==> src/rtl/cp0_exception_unit.sv <==
// cp0_exception_unit
// MEM-stage coprocessor-0 block. It prioritises the MEM instruction's
// exception flags and pending interrupts into a single exception code. It
// holds BadVAddr, Count, Compare, Status, Cause, EPC and EBase, and updates
// them when an exception or eret retires.
//
// Ports
//   clk, rst                  clock, synchronous active-low reset
//   mem_*_i                   MEM-stage instruction info and exception flags
//   hw_int_i                  level-sensitive hardware interrupt lines
//   cp0_we/waddr/wsel/wdata_i WB-stage write to a CP0 register
//   cp0_raddr/rsel_i          read select; cp0_rdata_o (combinational)
//   exceptionType_o           resolved exception code (combinational)
//   CP0_epc_o, CP0_ebase_o    handler/return info for pipeline control
//   timer_int_o               Count/Compare timer interrupt pending
//
// Optional feature: define CP0_TIMER_EN to build Count/Compare and the timer
// interrupt. Without it, Count and Compare read 0 and the timer never fires.
module cp0_exception_unit #(
  parameter logic [31:0] EBASE_RESET = 32'h80000000,
  parameter int unsigned HW_INT_W    = 6
) (
  input  logic                clk,
  input  logic                rst,
  input  logic                mem_valid_i,
  input  logic                mem_stall_i,
  input  logic [31:0]         mem_pc_i,
  input  logic                mem_in_delay_slot_i,
  input  logic [7:0]          mem_exc_flags_i,
  input  logic [31:0]         mem_bad_vaddr_i,
  input  logic [HW_INT_W-1:0] hw_int_i,
  input  logic                cp0_we_i,
  input  logic [4:0]          cp0_waddr_i,
  input  logic [2:0]          cp0_wsel_i,
  input  logic [31:0]         cp0_wdata_i,
  input  logic [4:0]          cp0_raddr_i,
  input  logic [2:0]          cp0_rsel_i,
  output logic [31:0]         cp0_rdata_o,
  output logic [31:0]         exceptionType_o,
  output logic [31:0]         CP0_epc_o,
  output logic [31:0]         CP0_ebase_o,
  output logic                timer_int_o
);

  localparam logic [7:0] EXC_INT  = 8'h01;
  localparam logic [7:0] EXC_ADEL = 8'h04;
  localparam logic [7:0] EXC_ADES = 8'h05;
  localparam logic [7:0] EXC_SYS  = 8'h08;
  localparam logic [7:0] EXC_BP   = 8'h09;
  localparam logic [7:0] EXC_RI   = 8'h0a;
  localparam logic [7:0] EXC_OV   = 8'h0c;
  localparam logic [7:0] EXC_ERET = 8'h0e;

  typedef enum logic [1:0] {BADV_NONE, BADV_PC, BADV_ADDR} badv_src_e;

  logic        status_ie_q, status_ie_d;
  logic        status_exl_q, status_exl_d;
  logic [7:0]  status_im_q, status_im_d;
  logic        cause_bd_q, cause_bd_d;
  logic [5:0]  cause_ip_hw_q, cause_ip_hw_d;
  logic [1:0]  cause_ip_sw_q, cause_ip_sw_d;
  logic [4:0]  cause_exc_q, cause_exc_d;
  logic [31:0] epc_q, epc_d;
  logic [31:0] badvaddr_q, badvaddr_d;
  logic [17:0] ebase_q, ebase_d;
  logic [31:0] count_q, compare_q;
  logic        timer_q;

  logic [7:0]  cause_ip;
  logic        int_pending;
  logic [7:0]  exc_code;
  badv_src_e   badv_src;
  logic        exc_take, exc_eret;
  logic        wr_badv, wr_status, wr_cause, wr_epc, wr_ebase;

  assign wr_badv   = cp0_we_i && (cp0_waddr_i == 5'd8)  && (cp0_wsel_i == 3'd0);
  assign wr_status = cp0_we_i && (cp0_waddr_i == 5'd12) && (cp0_wsel_i == 3'd0);
  assign wr_cause  = cp0_we_i && (cp0_waddr_i == 5'd13) && (cp0_wsel_i == 3'd0);
  assign wr_epc    = cp0_we_i && (cp0_waddr_i == 5'd14) && (cp0_wsel_i == 3'd0);
  assign wr_ebase  = cp0_we_i && (cp0_waddr_i == 5'd15) && (cp0_wsel_i == 3'd1);

`ifdef CP0_TIMER_EN
  logic        wr_count, wr_compare;
  logic [31:0] count_d, compare_d;
  logic        timer_d;

  assign wr_count   = cp0_we_i && (cp0_waddr_i == 5'd9)  && (cp0_wsel_i == 3'd0);
  assign wr_compare = cp0_we_i && (cp0_waddr_i == 5'd11) && (cp0_wsel_i == 3'd0);

  always_comb begin
    count_d   = wr_count   ? cp0_wdata_i : count_q + 32'd1;
    compare_d = wr_compare ? cp0_wdata_i : compare_q;
    timer_d   = timer_q;
    // Compare write acknowledges the timer and beats a coincident match.
    if (wr_compare)
      timer_d = 1'b0;
    else if ((count_q == compare_q) && (compare_q != 32'd0))
      timer_d = 1'b1;
  end

  always_ff @(posedge clk) begin
    if (!rst) begin
      count_q   <= '0;
      compare_q <= '0;
      timer_q   <= 1'b0;
    end else begin
      count_q   <= count_d;
      compare_q <= compare_d;
      timer_q   <= timer_d;
    end
  end
`else
  assign count_q   = '0;
  assign compare_q = '0;
  assign timer_q   = 1'b0;
`endif

  assign cause_ip    = {cause_ip_hw_q[5] | timer_q, cause_ip_hw_q[4:0], cause_ip_sw_q};
  assign int_pending = status_ie_q && !status_exl_q && ((cause_ip & status_im_q) != 8'd0);

  always_comb begin
    exc_code = 8'h00;
    badv_src = BADV_NONE;
    if (mem_valid_i && !mem_stall_i) begin
      if (int_pending)             exc_code = EXC_INT;
      else if (mem_exc_flags_i[0]) begin exc_code = EXC_ADEL; badv_src = BADV_PC;   end
      else if (mem_exc_flags_i[1]) exc_code = EXC_RI;
      else if (mem_exc_flags_i[2]) exc_code = EXC_OV;
      else if (mem_exc_flags_i[3]) exc_code = EXC_SYS;
      else if (mem_exc_flags_i[4]) exc_code = EXC_BP;
      else if (mem_exc_flags_i[6]) begin exc_code = EXC_ADEL; badv_src = BADV_ADDR; end
      else if (mem_exc_flags_i[7]) begin exc_code = EXC_ADES; badv_src = BADV_ADDR; end
      else if (mem_exc_flags_i[5]) exc_code = EXC_ERET;
    end
  end

  assign exc_eret = (exc_code == EXC_ERET);
  assign exc_take = (exc_code != 8'h00) && !exc_eret;

  // Software writes land first; an exception or eret then overrides the
  // fields it owns.
  always_comb begin
    status_ie_d   = status_ie_q;
    status_exl_d  = status_exl_q;
    status_im_d   = status_im_q;
    cause_bd_d    = cause_bd_q;
    cause_ip_hw_d = hw_int_i[5:0];
    cause_ip_sw_d = cause_ip_sw_q;
    cause_exc_d   = cause_exc_q;
    epc_d         = epc_q;
    badvaddr_d    = badvaddr_q;
    ebase_d       = ebase_q;

    if (wr_status) begin
      status_ie_d  = cp0_wdata_i[0];
      status_exl_d = cp0_wdata_i[1];
      status_im_d  = cp0_wdata_i[15:8];
    end
    if (wr_cause) cause_ip_sw_d = cp0_wdata_i[9:8];
    if (wr_epc)   epc_d         = cp0_wdata_i;
    if (wr_badv)  badvaddr_d    = cp0_wdata_i;
    if (wr_ebase) ebase_d       = cp0_wdata_i[29:12];

    if (exc_take) begin
      cause_exc_d = (exc_code == EXC_INT) ? 5'd0 : exc_code[4:0];
      // Nested exceptions keep the original return point.
      if (!status_exl_q) begin
        epc_d      = mem_in_delay_slot_i ? (mem_pc_i - 32'd4) : mem_pc_i;
        cause_bd_d = mem_in_delay_slot_i;
      end
      status_exl_d = 1'b1;
      if (badv_src == BADV_PC)        badvaddr_d = mem_pc_i;
      else if (badv_src == BADV_ADDR) badvaddr_d = mem_bad_vaddr_i;
    end else if (exc_eret) begin
      status_exl_d = 1'b0;
    end
  end

  always_ff @(posedge clk) begin
    if (!rst) begin
      status_ie_q   <= 1'b0;
      status_exl_q  <= 1'b0;
      status_im_q   <= '0;
      cause_bd_q    <= 1'b0;
      cause_ip_hw_q <= '0;
      cause_ip_sw_q <= '0;
      cause_exc_q   <= '0;
      epc_q         <= '0;
      badvaddr_q    <= '0;
      ebase_q       <= EBASE_RESET[29:12];
    end else begin
      status_ie_q   <= status_ie_d;
      status_exl_q  <= status_exl_d;
      status_im_q   <= status_im_d;
      cause_bd_q    <= cause_bd_d;
      cause_ip_hw_q <= cause_ip_hw_d;
      cause_ip_sw_q <= cause_ip_sw_d;
      cause_exc_q   <= cause_exc_d;
      epc_q         <= epc_d;
      badvaddr_q    <= badvaddr_d;
      ebase_q       <= ebase_d;
    end
  end

  always_comb begin
    cp0_rdata_o = 32'd0;
    case ({cp0_raddr_i, cp0_rsel_i})
      {5'd8,  3'd0}: cp0_rdata_o = badvaddr_q;
      {5'd9,  3'd0}: cp0_rdata_o = count_q;
      {5'd11, 3'd0}: cp0_rdata_o = compare_q;
      {5'd12, 3'd0}: cp0_rdata_o = {16'd0, status_im_q, 6'd0, status_exl_q, status_ie_q};
      {5'd13, 3'd0}: cp0_rdata_o = {cause_bd_q, 15'd0, cause_ip, 1'b0, cause_exc_q, 2'b00};
      {5'd14, 3'd0}: cp0_rdata_o = epc_q;
      {5'd15, 3'd1}: cp0_rdata_o = {2'b10, ebase_q, 12'd0};
      default:       cp0_rdata_o = 32'd0;
    endcase
  end

  assign exceptionType_o = {24'd0, exc_code};
  // Bypass so an eret right behind mtc0 EPC returns to the new address.
  assign CP0_epc_o       = wr_epc ? cp0_wdata_i : epc_q;
  assign CP0_ebase_o     = {2'b10, ebase_q, 12'd0};
  assign timer_int_o     = timer_q;

endmodule
==> config.mk <==
export PLATFORM = asap7
export DESIGN_NAME = cp0_exception_unit
export DESIGN_NICKNAME = d
export VERILOG_FILES = /design/src/rtl/cp0_exception_unit.sv
export SDC_FILE = /design/constraint.sdc
export NUM_CORES = 1
export LEC_CHECK = 0
export ABC_AREA = 1
export BUFFER_PORTS_ARGS = -buffer_cell BUFx4_ASAP7_75t_R
export CORE_ASPECT_RATIO = 1.1
export CORE_MARGIN = 1.2
export CORE_UTILIZATION = 40
export CORNER = BC
export CTS_BUF_LIST = BUFx8_ASAP7_75t_R BUFx16f_ASAP7_75t_R
export CTS_CLUSTER_DIAMETER = 10
export DETAILED_ROUTE_END_ITERATION = 10
export HOLD_SLACK_MARGIN = 3.0
export SLEW_MARGIN = 20
export SYNTH_ARGS = -nofsm -noshare
export SYNTH_HDL_FRONTEND = slang
export SYNTH_SLANG_ARGS = --single-unit
export TNS_END_PERCENT = 5
==> constraint.sdc <==
# times in ps, capacitances in fF
create_clock -name clk -period 301 [get_ports clk]
set_input_delay 45.15 -clock clk [delete_from_list [all_inputs] [get_ports clk]]
set_output_delay 45.15 -clock clk [all_outputs]
set_load 0.5 [all_outputs]
==> asap7_excerpts/config.mk <==
# Some lines of asap7/config.mk
# The design's config.mk overrides what is set with ?=.
export DONT_USE_CELLS          = *x1p*_ASAP7* *xp*_ASAP7*
export DONT_USE_CELLS          += SDF* ICG*
export IO_PLACER_H             ?= M4
export IO_PLACER_V             ?= M5
export PLACE_DENSITY ?= 0.60
export MIN_ROUTING_LAYER       ?= M2
export MIN_CLK_ROUTING_LAYER   ?= M4
export MAX_ROUTING_LAYER       ?= M7
==> asap7_excerpts/tech.lef <==
# Some lines of asap7/lef/asap7_tech_1x_201209.lef
LAYER M1
  TYPE ROUTING ;
  DIRECTION VERTICAL ;
  PITCH 0.036 ;
  WIDTH 0.018 ;
END M1
LAYER M2
  TYPE ROUTING ;
  DIRECTION HORIZONTAL ;
  WIDTH 0.018 ;
  PITCH 0.045 0.036 ;
END M2
LAYER M3
  TYPE ROUTING ;
  DIRECTION VERTICAL ;
  PITCH 0.036 ;
  WIDTH 0.018 ;
END M3
LAYER M4
  TYPE ROUTING ;
  DIRECTION HORIZONTAL ;
  PITCH 0.048 ;
  WIDTH 0.024 ;
END M4
LAYER M5
  TYPE ROUTING ;
  DIRECTION VERTICAL ;
  PITCH 0.048 ;
  WIDTH 0.024 ;
END M5
LAYER M6
  TYPE ROUTING ;
  DIRECTION HORIZONTAL ;
  PITCH 0.064 ;
  WIDTH 0.032 ;
END M6
LAYER M7
  TYPE ROUTING ;
  DIRECTION VERTICAL ;
  PITCH 0.064 ;
  WIDTH 0.032 ;
  TYPE ROUTING ;
  DIRECTION VERTICAL ;
END M7
# Some lines of asap7/lef/asap7sc7p5t_28_R_1x_220121a.lef
SITE asap7sc7p5t
  CLASS CORE ;
  SIZE 0.054 BY 0.270 ;
END asap7sc7p5t
==> asap7_excerpts/setRC.tcl <==
# Some lines of asap7/setRC.tcl
# kohm/um and fF/um, for estimates until the routed wires are extracted.
set_layer_rc -layer M2 -resistance 4.62311E-02 -capacitance 1.84542E-01
set_layer_rc -layer M3 -resistance 3.63251E-02 -capacitance 1.53955E-01
set_layer_rc -layer M4 -resistance 2.03083E-02 -capacitance 1.89434E-01
set_layer_rc -layer M5 -resistance 1.93005E-02 -capacitance 1.71593E-01
set_layer_rc -layer M6 -resistance 1.18619E-02 -capacitance 1.76146E-01
set_layer_rc -layer M7 -resistance 1.25311E-02 -capacitance 1.47030E-01
set_wire_rc -signal -resistance 3.23151E-02 -capacitance 1.73323E-01
set_wire_rc -clock -resistance 5.13971E-02 -capacitance 1.44549E-01
==> asap7_excerpts/cells.lib <==
/* An excerpt, not the whole library; the values are those that the flow read. Cells: for some kinds
   of gate, the type with the most total area after synthesis of the first run. It also covers part
   of the worst setup path after layout of the first run. Delay tables are given for some arcs of
   that path, cut to the rows and columns near its slews and loads. Of an arc's conditions, only
   those that set its delay on the path are kept. The other tables are samples, cut to their first
   index points. All files have the units and conditions of the first. Other cells, attributes and
   tables are omitted. */
/* asap7/lib/NLDM/asap7sc7p5t_AO_RVT_FF_nldm_211120.lib.gz */
library (asap7sc7p5t_AO_RVT_FF_nldm_211120) {
  delay_model : table_lookup;
  capacitive_load_unit (1,ff);
  leakage_power_unit : "1pW";
  time_unit : "1ps";
  voltage_unit : "1V";
  input_threshold_pct_fall : 50;
  input_threshold_pct_rise : 50;
  nom_temperature : 0;
  nom_voltage : 0.77;
  output_threshold_pct_fall : 50;
  output_threshold_pct_rise : 50;
  slew_lower_threshold_pct_fall : 10;
  slew_lower_threshold_pct_rise : 10;
  slew_upper_threshold_pct_fall : 90;
  slew_upper_threshold_pct_rise : 90;
  operating_conditions (PVT_0P77V_0C) {
    process : 1;
    temperature : 0;
    voltage : 0.77;
  }
  cell (AOI21x1_ASAP7_75t_R) {
    area : 0.11664;
    leakage_power () {
      value : 80.7926;
    }
    pin (Y) {
      direction : output;
      function : "(!A1 * !B) + (!A2 * !B)";
    }
    pin (A1) {
      direction : input;
      capacitance : 1.23979;
      rise_capacitance : 1.22328;
      fall_capacitance : 1.23979;
    }
    pin (A2) {
      direction : input;
      capacitance : 1.08977;
      rise_capacitance : 1.08884;
      fall_capacitance : 1.08977;
    }
    pin (B) {
      direction : input;
      capacitance : 1.24162;
      rise_capacitance : 1.24162;
      fall_capacitance : 1.23913;
    }
  }
}
/* asap7/lib/NLDM/asap7sc7p5t_INVBUF_RVT_FF_nldm_220122.lib.gz */
library (asap7sc7p5t_INVBUF_RVT_FF_nldm_211120) {
  lu_table_template (delay_template_7x7_x1) {
    variable_1 : input_net_transition;
    variable_2 : total_output_net_capacitance;
  }
  cell (BUFx4_ASAP7_75t_R) {
    area : 0.10206;
    pin (Y) {
      direction : output;
      function : "A";
      timing () {
        related_pin : "A";
        timing_sense : positive_unate;
        timing_type : combinational;
        cell_fall (delay_template_7x7_x1) {
          index_1 ("5, 10");
          index_2 ("2.88, 5.76");
          values ( \
            "18.9473, 21.5124", \
            "20.4529, 23.065" \
          );
        }
      }
    }
    pin (A) {
      direction : input;
      capacitance : 0.581966;
      rise_capacitance : 0.581966;
      fall_capacitance : 0.581489;
    }
  }
  cell (BUFx6f_ASAP7_75t_R) {
    area : 0.1458;
    pin (Y) {
      direction : output;
      function : "A";
      timing () {
        related_pin : "A";
        timing_sense : positive_unate;
        timing_type : combinational;
        cell_fall (delay_template_7x7_x1) {
          index_1 ("10, 20");
          index_2 ("23.04, 46.08, 92.16");
          values ( \
            "22.5971, 31.841, 50.0699", \
            "25.6444, 34.9128, 53.1437" \
          );
        }
      }
    }
    pin (A) {
      direction : input;
      capacitance : 1.33316;
      rise_capacitance : 1.33316;
      fall_capacitance : 1.32962;
    }
  }
  cell (INVx1_ASAP7_75t_R) {
    area : 0.04374;
    pin (Y) {
      direction : output;
      function : "!A";
      timing () {
        related_pin : "A";
        timing_sense : negative_unate;
        timing_type : combinational;
        cell_fall (delay_template_7x7_x1) {
          index_1 ("10, 20");
          index_2 ("0.72, 1.44, 2.88");
          values ( \
            "5.91043, 7.93671, 11.3697", \
            "7.4414, 10.1602, 14.3589" \
          );
        }
      }
    }
    pin (A) {
      direction : input;
      capacitance : 0.683716;
      rise_capacitance : 0.683678;
      fall_capacitance : 0.683716;
    }
  }
}
/* asap7/lib/NLDM/asap7sc7p5t_OA_RVT_FF_nldm_211120.lib.gz */
library (asap7sc7p5t_OA_RVT_FF_nldm_211120) {
  lu_table_template (delay_template_7x7_x1) {
    variable_1 : input_net_transition;
    variable_2 : total_output_net_capacitance;
  }
  cell (OAI21x1_ASAP7_75t_R) {
    area : 0.11664;
    leakage_power () {
      value : 91.5746;
    }
    pin (Y) {
      direction : output;
      function : "(!A1 * !A2) + (!B)";
      timing () {
        related_pin : "B";
        timing_sense : negative_unate;
        timing_type : combinational;
        when : "(!A1 * A2)";
        cell_fall (delay_template_7x7_x1) {
          index_1 ("10, 20, 40");
          index_2 ("0.72, 1.44, 2.88");
          values ( \
            "7.78411, 9.36725, 12.2977", \
            "9.66994, 11.7389, 15.2334", \
            "12.1052, 14.8063, 19.3571" \
          );
        }
      }
    }
    pin (A1) {
      direction : input;
      capacitance : 1.23921;
      rise_capacitance : 1.23921;
      fall_capacitance : 1.22492;
    }
    pin (A2) {
      direction : input;
      capacitance : 1.07892;
      rise_capacitance : 1.07761;
      fall_capacitance : 1.07892;
    }
    pin (B) {
      direction : input;
      capacitance : 1.37889;
      rise_capacitance : 1.37827;
      fall_capacitance : 1.37889;
    }
  }
}
/* asap7/lib/NLDM/asap7sc7p5t_SIMPLE_RVT_FF_nldm_211120.lib.gz */
library (asap7sc7p5t_SIMPLE_RVT_FF_nldm_250407) {
  lu_table_template (delay_template_7x7) {
    variable_1 : input_net_transition;
    variable_2 : total_output_net_capacitance;
  }
  cell (AND2x2_ASAP7_75t_R) {
    area : 0.08748;
    pin (Y) {
      direction : output;
      function : "(A * B)";
      timing () {
        related_pin : "A";
        timing_sense : positive_unate;
        timing_type : combinational;
        cell_rise (delay_template_7x7) {
          index_1 ("5, 10, 20");
          index_2 ("1.44, 2.88, 5.76");
          values ( \
            "14.6598, 17.17, 21.5001", \
            "15.6383, 18.1461, 22.4705", \
            "17.3846, 19.9057, 24.2429" \
          );
        }
      }
    }
    pin (A) {
      direction : input;
      capacitance : 0.565527;
      rise_capacitance : 0.565527;
      fall_capacitance : 0.554236;
    }
    pin (B) {
      direction : input;
      capacitance : 0.577011;
      rise_capacitance : 0.576139;
      fall_capacitance : 0.577011;
    }
  }
  cell (AND3x1_ASAP7_75t_R) {
    area : 0.08748;
    pin (Y) {
      direction : output;
      function : "(A * B * C)";
      timing () {
        related_pin : "B";
        timing_sense : positive_unate;
        timing_type : combinational;
        cell_rise (delay_template_7x7) {
          index_1 ("10, 20");
          index_2 ("1.44, 2.88");
          values ( \
            "20.3156, 24.7689", \
            "22.1907, 26.653" \
          );
        }
      }
    }
    pin (A) {
      direction : input;
      capacitance : 0.653322;
      rise_capacitance : 0.652422;
      fall_capacitance : 0.653322;
    }
    pin (B) {
      direction : input;
      capacitance : 0.612447;
      rise_capacitance : 0.612447;
      fall_capacitance : 0.601276;
    }
    pin (C) {
      direction : input;
      capacitance : 0.645417;
      rise_capacitance : 0.645417;
      fall_capacitance : 0.633478;
    }
  }
  cell (NAND2x1_ASAP7_75t_R) {
    area : 0.08748;
    cell_leakage_power : 73.0228;
    leakage_power () {
      value : 73.0228;
    }
    pin (Y) {
      direction : output;
      function : "(!A) + (!B)";
      timing () {
        related_pin : "B";
        timing_sense : negative_unate;
        timing_type : combinational;
        cell_rise (delay_template_7x7) {
          index_1 ("40, 80");
          index_2 ("1.44, 2.88, 5.76");
          values ( \
            "16.99, 22.7989, 31.8865", \
            "23.0692, 30.6842, 42.7136" \
          );
        }
      }
    }
    pin (A) {
      direction : input;
      capacitance : 1.07898;
      rise_capacitance : 1.07898;
      fall_capacitance : 1.04531;
    }
    pin (B) {
      direction : input;
      capacitance : 1.08055;
      rise_capacitance : 1.07894;
      fall_capacitance : 1.08055;
    }
  }
}
/* asap7/lib/NLDM/asap7sc7p5t_SEQ_RVT_FF_nldm_220123.lib */
library (asap7sc7p5t_SEQ_RVT_FF_nldm_220123) {
  power_lut_template (passive_power_template_7x1) {
    variable_1 : input_transition_time;
  }
  cell (DFFHQNx1_ASAP7_75t_R) {
    area : 0.2916;
    leakage_power () {
      value : 150.698;
    }
    pin (QN) {
      direction : output;
      function : "IQN";
    }
    pin (CLK) {
      direction : input;
      capacitance : 0.52201;
      rise_capacitance : 0.517449;
      fall_capacitance : 0.52201;
      internal_power () {
        when : "(!D * !QN)";
        fall_power (passive_power_template_7x1) {
          index_1 ("5, 10");
          values ( \
            "0.729938, 0.724046" \
          );
        }
      }
    }
    pin (D) {
      direction : input;
      capacitance : 0.62135;
      rise_capacitance : 0.62135;
      fall_capacitance : 0.619256;
    }
    ff (IQN,IQNN) {
      clocked_on : "CLK";
      next_state : "!D";
    }
  }
}
The excerpt's cells in the synthesized netlist of the first run
- instances and area (cell ; number ; area of all instances (um^2)):
    DFFHQNx1 ; 105 ; 30.618
    OAI21x1 ; 129 ; 15.047
    AOI21x1 ; 85 ; 9.914
    NAND2x1 ; 111 ; 9.710
    AND3x1 ; 99 ; 8.661
    INVx1 ; 179 ; 7.829
    AND2x2 ; 32 ; 2.799
    BUFx4 ; 2 ; 0.204
    types not in the excerpt (28) ; 417 ; 40.970
    all cells ; 1159 ; 125.752

Cell delays on the worst setup path of the routed design of the first run
Extracted parasitics: loads include the wires, and delays are computed at the effective capacitance, not at the whole load.
- path type: input to output
- input arrival: 45.2 ps
- arc by arc (cell ; pins ; edge in and out ; wire delay to the input (ps) ; input slew (ps) ; fanout ; load capacitance (fF) ; arc delay (ps) ; arrival at the output (ps)):
    BUFx4 ; A -> Y ; fall -> fall ; 0.0 ; 0.1 ; 1 ; 0.77 ; 15.6 ; 60.8
    INVx1 ; A -> Y ; fall -> rise ; 0.0 ; 6.7 ; 2 ; 1.31 ; 7.3 ; 68.1
    AND3x1 ; B -> Y ; rise -> rise ; 0.1 ; 10.1 ; 3 ; 2.21 ; 22.6 ; 90.8
    AND2x2 ; A -> Y ; rise -> rise ; 0.2 ; 17.9 ; 2 ; 1.45 ; 17.0 ; 108.1
    AND2x2 ; A -> Y ; rise -> rise ; 0.1 ; 8.6 ; 2 ; 2.58 ; 17.2 ; 125.4
    INVx1 ; A -> Y ; rise -> fall ; 0.4 ; 12.0 ; 1 ; 1.40 ; 8.2 ; 133.9
    BUFx6f ; A -> Y ; fall -> fall ; 0.1 ; 10.0 ; 29 ; 33.00 ; 19.1 ; 153.2
    NAND2x1 ; B -> Y ; fall -> rise ; 15.0 ; 56.3 ; 1 ; 1.57 ; 20.0 ; 188.1
    OAI21x1 ; B -> Y ; rise -> fall ; 0.2 ; 22.9 ; 2 ; 1.95 ; 13.4 ; 201.7
    INVx1 ; A -> Y ; fall -> rise ; 0.1 ; 20.0 ; 2 ; 1.83 ; 12.7 ; 214.5
    BUFx4 ; A -> Y ; rise -> rise ; 0.1 ; 16.1 ; 1 ; 0.72 ; 19.4 ; 234.0
- data arrival time: 234.1 ps
- data required time: 255.9 ps
- path slack: 21.8 ps

==> summary.md, run 1 <==
| Metric | Value |
|---|---|
| Main synth FF type | DFFHQNx1 |
| P&R area growth vs syn | 20.0% |
| TNS Setup | 0 ps |
| Worst Setup Start Kind | input port |
| CP Max Fanout | 29 |
| Diodes inserted | 0 |
| Clock Latency Late Sink | 43 ps |
| Synthesized area | 126 um^2 |
| Initial core utilization | 40.7% |
| Cells after synthesis | 1159 |
| NetSw | 0.000420 W |
| Clk sinks | 105 |
| Critical path capture point type | output pin |
| M4 wire len | 418 um |
| Die Height | 21.0 um |
| Area of the multi-input gates | 78.8 um^2 |
| Clock power share | 28.3% |
| Combinational share of power | 28.0% |
| Final Worst Setup Slack | 21.8 ps |
| CORE AREA | 309 um^2 |
| Final core utilization | 48.8% |
| Compound-Gate Fraction of Synth Area | 34.1% |
| First-pass GRT wire length | 5620 um |
| Routability cong. | 0.571 |
| First-pass DRT Iterations | 5 |
| CP arrival | 234 ps |
| Ranking of synthesized cells by area | DFFHQNx1 (24%), OAI21x1 (12%), AOI21x1 (7.9%) |
| Final setup viols | 0 |
| Register bit count reported by yosys | 105 |
| Pin slew with the least headroom to its limit | 171 ps |
| Top sig layer | M5 |
| Worst r2r path cells | 11 |
| Vias in the first global route | 9706 |
| Register Area | 30.6 um^2 |
| CTS H-Tree Depth | 3 |
| Max-Cap Viols | 0 |
| Die area | 405 um^2 |
| Largest net degree at the start of global routing | 45 |
| Slew margin rel. | 46.7% |
| Hold Path Class | in -> reg |
| Fin nets | 1481 |
| DRT Wirelength | 3860 um |
| Post-synth top cells | INVx1 (179), OAI21x1 (129), NAND2x1 (111) |
| Final Max Tran Viols | 0 |
| Max Freq | 3580 MHz |
| Post-route minimum period | 279 ps |
| Status | finished, final reports clean |
| Fill cells | 1747 |
| Simple-Gate Fraction of Synth Area | 26.2% |
| Hold_buf cts | 0 |
| Sequential share of power | 43.7% |
| Avg WL per Cell | 2.59 um |
| Reg clk slew, reported paths | 15 ps |
| M2 Wirelength | 1540 um |
| Share of the synthesized area in the top cell type | 24.3% |
| DRT iter0 DRCs | 197 |
| Die width | 19.3 um |
| Post-synth ARST share | 0% |
| RSZ-0062 raised after global routing | false |
| Setup slack at placement | 28.2 ps |
| Layout cell share with drive strength beyond 1 | 28.9% |
| Hold Vio Cnt, Final | 0 |
| Mapped Avg Cell Area | 0.109 um^2 |
| Setup CP Type | in -> out |
| Pleak | 98.6 nW |
| GRT Residual Overflow | 0 |
| Worst Path Required | 256 ps |
| Most frequent cell after synthesis | INVx1 |
| Via count | 10900 |
| Clock skew | 2.60 ps |
| DP HPWL | 3070 um |
| CTS tree | done |
| CTS Buf Count | 9 |
| Port-buffer cells | 217 |
| Sequential-to-total area share from yosys stat | 24.3% |
| Adder-cell area share of the yosys netlist | 0% |
| Hold Crit Depth | 2 |
| Routed Antenna Nets | 0 |
| Sw Ratio | 31.9% |
| Root Driver | BUFx8 |
| Total track usage | 11.3% |
| Synth Warn # | 1 |
| Largest family of logic cells by synthesized area | compound AO/OA/AOI/OAI gates |
| XOR/XNOR Fraction of Synth Area | 2.17% |
| Post-CTS setup buffer count | 0 |
| Row cnt | 68 |
| Clock buffer depth | 2 |
| Cell area power density | 8740 nW/um^2 |
| Peak VDD IR | 2.74 mV |
| Internal power | 0.000898 W |
| Yosys cell types | 36 |
| Crit share post-route | 92.8% |
| Vias per cell | 7.35 |
| DRC Markers | 0 |
| Routed wl M3 | 1730 um |
| Most area-hungry cell type in the Yosys netlist | DFFHQNx1 |
| # IOs | 261 |
| CTS resizes | 0 |
## routing by layer
layer	global-route usage, %	vias up
M1	-	4130
M2	27.3	5894
M3	21.2	768
M4	3.44	151
M5	3.51	0
M6	0	0
M7	0	-
## worst paths after layout
| path | from | to | slack, ps |
|---|---|---|---|
| min reg2reg | cause_exc_q[1] | cause_exc_q[1] | 42 |
| max | cp0_wsel_i[2] | CP0_epc_o[7] | 22 |
| max reg2reg | cause_ip_hw_q[4] | epc_q[29] | 41 |
| min | hw_int_i[2] | cause_ip_hw_q[2] | 18 |
## per-stage QoR
step / cells / hold slack (ps) / total power (W) / cell area [um^2]
after global placement: 1474 / 43.3 / 0.000962 / 149
after detailed placement: 1474 / 43.0 / 0.000962 / 149
after global routing: 1489 / 13.7 / 0.00135 / 151
after CTS: 1489 / 16.0 / 0.00132 / 151
final: 1489 / 17.8 / 0.00132 / 151
after floorplan: 1200 / 40.4 / 0.000839 / 128
## state kept, by name, summed over array words and instances (netlist names)
register / count
epc_q: 32
status_ie_q: 1
ebase_q: 18
cause_bd_q: 1
cause_ip_hw_q: 6
cause_exc_q: 4
status_exl_q: 1
badvaddr_q: 32
status_im_q: 8
cause_ip_sw_q: 2
## cell usage in the layout, fill, tap and decap left out, drive strengths merged
cell type / Yosys / routed
XOR2: 14 / 14
AO32: 17 / 17
AND4: 5 / 5
AOI21: 85 / 85
OAI22: 12 / 12
AND5: 2 / 2
XNOR2: 3 / 3
AO22: 2 / 2
TIELO: 1 / 42
OR2: 1 / 1
INV: 182 / 186
NAND2: 114 / 114
AOI211: 1 / 1
AND3: 99 / 99
AND2: 32 / 32
NOR3: 3 / 3
AO21: 54 / 54
OA211: 20 / 20
OAI21: 129 / 129
NAND3: 9 / 9
TIEHI: 1 / 1
AOI221: 2 / 2
NOR2: 91 / 91
BUF: 111 / 260
OA21: 49 / 49
DFFHQN: 105 / 105
AO221: 9 / 9
OR4: 6 / 6
## cell families after synthesis
group                  after synthesis
other                                2
XOR/XNOR                            17
AND/OR/NAND/NOR                    362
buffers and inverters              293
AO/OA/AOI/OAI                      380
flip-flops                         105
## worst max-delay path, cell delays in order
cell	delay (ps)
BUFx4	16
INVx1	7
AND3x1	23
AND2x2	17
AND2x2	17
INVx1	8
BUFx6f	19
NAND2x1	20
OAI21x1	13
INVx1	13
BUFx4	19
## final cells by class
cell class              instances  share of cell area (%)
flip-flops and latches        105                    20.3
clock inverters                 4                   0.222
tie cells                      43                    1.25
well taps                     136                    2.63
clock buffers                  11                    1.28
multi-input cells             759                    52.2
inverters                     182                    5.32
repair buffers                249                    16.8
## power groups by stage
stage / sequential, W / combinational, W / clock, W
3_3_place_gp: 0.000595 / 0.000367 / 0
6_report: 0.000577 / 0.000369 / 0.000373
5_1_grt: 0.000577 / 0.000385 / 0.000389
4_1_cts: 0.000577 / 0.000368 / 0.000373
3_5_place_dp: 0.000595 / 0.000367 / 0
2_1_floorplan: 0.000591 / 0.000248 / 0
No activity file was read; power rests on OpenSTA's default activity.
==> run 2: changes to the inputs <==
Clock period 301 ps to 327 ps, I/O delays scaled along.
==> run 2 against run 1 <==
  * Sequential share of layout area is essentially flat
  * Via count grew 0.73%
  * Combinational power shrank 7.9%
  * Clock power shrank 2%
  * Worst setup slack gained 15 ps
  * Utilization is essentially flat
  * Clock-buffer cell count shrank 1
  * Critical path depth shrank 2
  * Flip-flop and latch count is the same
  * Worst hold slack gained 2.1 ps
  * Critical path type unchanged
  * Largest cell class unchanged
  * Largest power group unchanged
==> summary.md, run 2 (same netlist as run 1, synthesis figures left out) <==
| Metric | Value |
|---|---|
| Most common cell after layout, fill and taps aside | BUFx4 (unchanged) |
| Die width | 19.3 um (unchanged) |
| Final Max Tran Viols | 0 (unchanged) |
| Status | finished, final reports clean (unchanged) |
| Post-route minimum period | 290 ps |
| Pleak | 98.0 nW (was 98.6 nW) |
| Fin nets | 1476 (was 1481) |
| Final Instance Area | 151 um^2 (about the same) |
| Critical path, cell by cell | BUFx4 > INVx1 > NOR2x1 > AND3x1 > AND2x2 > BUFx3 > AO22x1 > AO221x1 > BUFx4 (was BUFx4 > INVx1 > AND3x1 > AND2x2 > AND2x2 > INVx1 > BUFx6f > NAND2x1 > OAI21x1 > INVx1 > BUFx4) |
| TNS Setup | 0 ps (unchanged) |
| Row cnt | 68 (unchanged) |
| CP Max Fanout | 20 (was 29) |
| CTS tree | done (unchanged) |
| Placed cell area | 148 um^2 (was 149 um^2) |
| First-pass DRT Iterations | 4 (was 5) |
| CTS H-Tree Depth | 3 (unchanged) |
| Placed insts | 1469 (was 1474) |
| CP arrival | 241 ps (was 234 ps) |
| Clock buffer depth | 2 (unchanged) |
| DRT iter0 DRCs | 184 (was 197) |
| RSZ-0062 raised after global routing | false (unchanged) |
| Total track usage | 11.5% (was 11.3%) |
| Max Freq | 3440 MHz |
| Clock Latency Late Sink | 45 ps (was 43 ps) |
| Peak VDD IR | 2.54 mV (was 2.74 mV) |
| Crit share post-route | 88.8% |
| Hold_buf cts | 0 (unchanged) |
| Root Driver | BUFx8 (unchanged) |
| Critical Path Most Common Cell | BUFx4 (was INVx1) |
| Pin slew with the least headroom to its limit | 210 ps (was 171 ps) |
| Fin cells | 1485 (was 1489) |
| CORE AREA | 309 um^2 (unchanged) |
| DP HPWL | 3070 um (about the same) |
| Via count | 11000 (was 10900) |
| Avg WL per Cell | 2.65 um (was 2.59 um) |
| Layout cell share with drive strength beyond 1 | 28.7% (was 28.9%) |
| # IOs | 261 (unchanged) |
| Largest net degree at the start of global routing | 49 (was 45) |
| Die area | 405 um^2 (unchanged) |
| GRT Residual Overflow | 0 (unchanged) |
| Routability cong. | 0.578 (was 0.571) |
| Regs by FF count | badvaddr_q (32), epc_q (32), ebase_q (18) (unchanged) |
| Hold Vio Cnt, Final | 0 (unchanged) |
| DRC Markers | 0 (unchanged) |
| Vias per cell | 7.42 (was 7.35) |
| Max-Cap Viols | 0 (unchanged) |
| Final setup viols | 0 (unchanged) |
| Port-buffer cells | 217 (unchanged) |
| Critical path capture point type | output pin (unchanged) |
| Diodes inserted | 0 (unchanged) |
| Worst Setup Start Kind | input port (unchanged) |
| First-pass GRT wire length | 5700 um (was 5620 um) |
| Initial core utilization | 40.7% (unchanged) |
| CTS Buf Count | 9 (unchanged) |
| Reg clk slew, reported paths | 18 ps (was 15 ps) |
| CP max stage delay | 33 ps (was 23 ps) |
| Vias in the first global route | 9891 (was 9706) |
| Final hold slack | 19.9 ps (was 17.8 ps) |
| P&R area growth vs syn | 19.9% (was 20.0%) |
| Hold Path Class | in -> reg (unchanged) |
| Die Height | 21.0 um (unchanged) |
| Worst Path Required | 278 ps (was 256 ps) |
| Routed Antenna Nets | 0 (unchanged) |
| Most frequent cells in the layout | BUFx4 (217), INVx1 (179), OAI21x1 (129) (unchanged) |
| DRT Wirelength | 3940 um (was 3860 um) |
| CTS resizes | 0 (unchanged) |
| Clock skew | 3.95 ps (was 2.60 ps) |
| Setup CP Type | in -> out (unchanged) |
| Clk sinks | 105 (unchanged) |
| Cell area power density | 8180 nW/um^2 (was 8740 nW/um^2) |
| Slew margin rel. | 34.3% (was 46.7%) |
| CP max stage cell | AND2x2 (was AND3x1) |
| Post-CTS setup buffer count | 0 (unchanged) |
## run 2: through the flow
| stage | total power [W] | util, % | setup slack [ps] |
|---|---|---|---|
| floorplan | 0.000772 | - | 75.3 |
| global placement | 0.000885 | 47.9 | 41.1 |
| detailed placement | 0.000885 | 47.9 | 41.3 |
| CTS | 0.00123 | 48.7 | 42.4 |
| global route | 0.00126 | 48.7 | 33.4 |
| finish | 0.00123 | 48.7 | 36.6 |
## run 2: report_power, final
group          leakage [nW]  internal, W  total (W)  switching, W
Sequential             17.2     0.000514   0.000530     0.0000159
Combinational          78.8     0.000152   0.000340      0.000188
Clock                  2.12     0.000157   0.000364      0.000207
Total                  98.0     0.000823    0.00123      0.000411
## run 2: final timing paths
kind	from	end	slack, ps	cells past startpoint
max	cp0_raddr_i[3]	cp0_rdata_o[10]	37	9
max reg2reg	cause_ip_hw_q[4]	epc_q[30]	64	11
min	hw_int_i[5]	cause_ip_hw_q[5]	20	2
min reg2reg	cause_exc_q[1]	cause_exc_q[1]	43	1
## run 2: cell type report
type / count / area [um^2]
Timing Repair Buffer: 244 / 24.9
Clock buffer: 10 / 1.75
Sequential cell: 105 / 30.6
Tap cell: 136 / 3.97
Clock inverter: 6 / 0.919
Tie cell: 43 / 1.88
Multi-Input combinational cell: 759 / 78.8
Inverter: 182 / 8.03
Fill cell: 1742 / 159
## run 2: critical path: cells and delay by family
kind	cells	cell delay, ps
AND/OR/NAND/NOR	3	62
buffers and inverters	4	73
AO/OA/AOI/OAI	2	46
## run 2: per-layer routing
layer / wire length (um) / vias to the layer above / track usage, %
M4: 457 / 150 / 3.93
M5: 159 / 0 / 3.04
M2: 1520 / 5967 / 26.9
M6: 0 / 0 / 0
M1: - / 4121 / -
M3: 1800 / 785 / 22.3
M7: 0 / - / 0
==> run 3: changes to the inputs <==
Settings changed: CORE_MARGIN 1.2 to unset.
==> run 3 against run 2 <==
  * Cell area hardly changed
  * Fmax is 1.7% higher
  * Global-route usage is 0.28 points higher
  * Combinational power hardly changed
  * Flip-flop and latch count stayed put
  * Non-clock buffer count is 2 higher
  * Clock-buffer cell count is 1 higher
  * First-iteration DRC count is 26% higher
  * Die area is 3.9% lower
==> summary.md, run 3 (same netlist as run 1, synthesis figures left out) <==
| Metric | Value |
|---|---|
| Final hold slack | 18.1 ps (was 19.9 ps) |
| Routed wl M3 | 1770 um (was 1800 um) |
| Via count | 10900 (was 11000) |
| Worst Setup Start Kind | input port (unchanged) |
| Clock skew | 4.83 ps (was 3.95 ps) |
| Final Worst Setup Slack | 41.6 ps (was 36.6 ps) |
| Worst Path Required | 278 ps (about the same) |
| Critical path, cell by cell | BUFx4 > INVx1 > AND3x1 > AND2x2 > AND2x2 > INVx1 > BUFx6f > NAND2x1 > OAI21x1 > INVx1 > BUFx4 (was BUFx4 > INVx1 > NOR2x1 > AND3x1 > AND2x2 > BUFx3 > AO22x1 > AO221x1 > BUFx4) |
| CTS resizes | 0 (unchanged) |
| P&R area growth vs syn | 19.8% (was 19.9%) |
| Hold endpoint | cause_ip_hw_q[2] (was cause_ip_hw_q[5]) |
| First-pass DRT Iterations | 4 (unchanged) |
| M4 wire len | 433 um (was 457 um) |
| Row cnt | 68 (unchanged) |
| Peak VDD IR | 2.44 mV (was 2.54 mV) |
| Hold Path Class | in -> reg (unchanged) |
| R2R Path Start | cause_ip_hw_q[4] (unchanged) |
| Clock power share | 29.7% (was 29.5%) |
| Final setup viols | 0 (unchanged) |
| GR peak layer | M2 (unchanged) |
| Die width | 18.9 um (was 19.3 um) |
| Most common cell after layout, fill and taps aside | BUFx4 (unchanged) |
| Most frequent cells in the layout | BUFx4 (217), INVx1 (180), OAI21x1 (129) (was BUFx4 (217), INVx1 (179), OAI21x1 (129)) |
| Sequential share of power | 42.9% (was 43.0%) |
| Pin slew with the least headroom to its limit | 153 ps (was 210 ps) |
| CORE AREA | 309 um^2 (unchanged) |
| DRC Markers | 0 (unchanged) |
| CP bufs+invs | 6 (was 4) |
| Final Max Tran Viols | 0 (unchanged) |
| Setup slack at placement | 43.0 ps (was 41.3 ps) |
| Post-CTS setup buffer count | 0 (unchanged) |
| Routability cong. | 0.585 (was 0.578) |
| Max Freq | 3500 MHz (was 3440 MHz) |
| Slew margin rel. | 52.3% (was 34.3%) |
| Die Height | 20.6 um (was 21.0 um) |
| M4 Track Usage GR | 4.04% (was 3.93%) |
| Hold Vio Cnt, Final | 0 (unchanged) |
| DRT iter0 DRCs | 232 (was 184) |
| Initial core utilization | 40.7% (unchanged) |
| NetSw | 0.000394 W (was 0.000411 W) |
| Critical Path Most Common Cell | INVx1 (was BUFx4) |
| DP HPWL | 3020 um (was 3070 um) |
| CTS H-Tree Depth | 3 (unchanged) |
| Die area | 389 um^2 (was 405 um^2) |
| M2 Wirelength | 1500 um (was 1520 um) |
| Max-Cap Viols | 0 (unchanged) |
| Fill cells | 1730 (was 1742) |
| # IOs | 261 (unchanged) |
| Fin nets | 1478 (was 1476) |
| Setup CP Type | in -> out (unchanged) |
| Crit share post-route | 87.3% (was 88.8%) |
| Status | finished, final reports clean (unchanged) |
| Routed Antenna Nets | 0 (unchanged) |
| Avg WL per Cell | 2.59 um (was 2.65 um) |
| Final core utilization | 48.7% (about the same) |
| Layout cell share with drive strength beyond 1 | 28.7% (about the same) |
| RSZ-0062 raised after global routing | false (unchanged) |
| GRT Residual Overflow | 0 (unchanged) |
| Critical path capture point type | output pin (unchanged) |
| Root Driver | BUFx8 (unchanged) |
| Clk sinks | 105 (unchanged) |
| Hold Crit Depth | 2 (unchanged) |
| CP Max Fanout | 29 (was 20) |
| CTS Buf Count | 9 (unchanged) |
| Post-route minimum period | 285 ps (was 290 ps) |
| Combinational share of power | 27.5% (about the same) |
| R2R setup slack | 53 ps (was 64 ps) |
| Largest net degree at the start of global routing | 48 (was 49) |
| CP delay by family, top | buffers and inverters (unchanged) |
| Hold_sp | hw_int_i[2] (was hw_int_i[5]) |
| Clock buffer depth | 2 (unchanged) |
| Worst r2r path cells | 9 (was 11) |
| CP max stage delay | 22 ps (was 33 ps) |
| Sw Ratio | 31.9% (was 33.3%) |
| Internal power | 0.000842 W (was 0.000823 W) |
| CP arrival | 236 ps (was 241 ps) |
| Reg clk slew, reported paths | 20 ps (was 18 ps) |
| Regs by FF count | badvaddr_q (32), epc_q (32), ebase_q (18) (unchanged) |
| R2R Path End | badvaddr_q[23] (was epc_q[30]) |
| Diodes inserted | 0 (unchanged) |
| GR Util M3 | 22.3% (about the same) |
| Clock Latency Late Sink | 46 ps (was 45 ps) |
| CP max stage cell | AND3x1 (was AND2x2) |
| Vias per cell | 7.32 (was 7.42) |
| Vias in the first global route | 9675 (was 9891) |
| TNS Setup | 0 ps (unchanged) |
| Pleak | 97.9 nW (was 98.0 nW) |
| Cell area power density | 8210 nW/um^2 (was 8180 nW/um^2) |
| Hold_buf cts | 0 (unchanged) |
| M2 Use GR | 27.6% (was 26.9%) |
| First-pass GRT wire length | 5640 um (was 5700 um) |
| Port-buffer cells | 217 (unchanged) |
| DRT Wirelength | 3860 um (was 3940 um) |
| Total track usage | 11.8% (was 11.5%) |
| CTS tree | done (unchanged) |
run 3: cell types whose count changed in the layout (fill, tap and decap cells not counted), sizes merged:
cell	before	now
BUF	254	257
CKINVDC	1	0
run 3: layout make-up:
type                            count  area, um^2  area share [%]
Multi-Input combinational cell    759        78.8            52.3
Sequential cell                   105        30.6            20.3
Timing Repair Buffer              246        24.9            16.5
Inverter                          182        8.03            5.33
Tap cell                          136        3.97            2.63
Clock buffer                       11        2.07            1.37
Tie cell                           43        1.88            1.25
Clock inverter                      5       0.437           0.290
run 3: metrics by stage:
step	std cells	cell area [um^2]	power, W
2_1_floorplan	1200	128	0.000772
3_3_place_gp	1471	148	0.000886
3_5_place_dp	1471	148	0.000886
4_1_cts	1487	151	0.00124
5_1_grt	1487	151	0.00127
6_report	1487	151	0.00124
run 3: power by group through the flow:
stage	combinational [W]	clock (W)	sequential, W
after floorplan	0.000228	0	0.000544
after global placement	0.000338	0	0.000548
after detailed placement	0.000338	0	0.000548
after CTS	0.000339	0.000367	0.000531
after global routing	0.000354	0.000383	0.000531
final	0.000340	0.000367	0.000530
run 3: metal layers:
layer  vias to the layer above  part of all wire [%]
M7                           -                     0
M6                           0                     0
M5                           0                   3.9
M4                         149                    11
M3                         816                    46
M2                        5801                    39
M1                        4125                     -
run 3: worst max-delay path by stage:
stage                   startpoint              end  slack, ps  depth (start not counted)
CTS                 cp0_raddr_i[3]  cp0_rdata_o[31]         41                          9
detailed placement  cp0_raddr_i[3]  cp0_rdata_o[31]         43                          9
finish               cp0_wsel_i[1]     CP0_epc_o[7]         42                         11
global route        cp0_raddr_i[3]  cp0_rdata_o[31]         37                          9
floorplan            cp0_wsel_i[2]    CP0_epc_o[27]         75                          9
global placement    cp0_raddr_i[3]  cp0_rdata_o[31]         41                          9
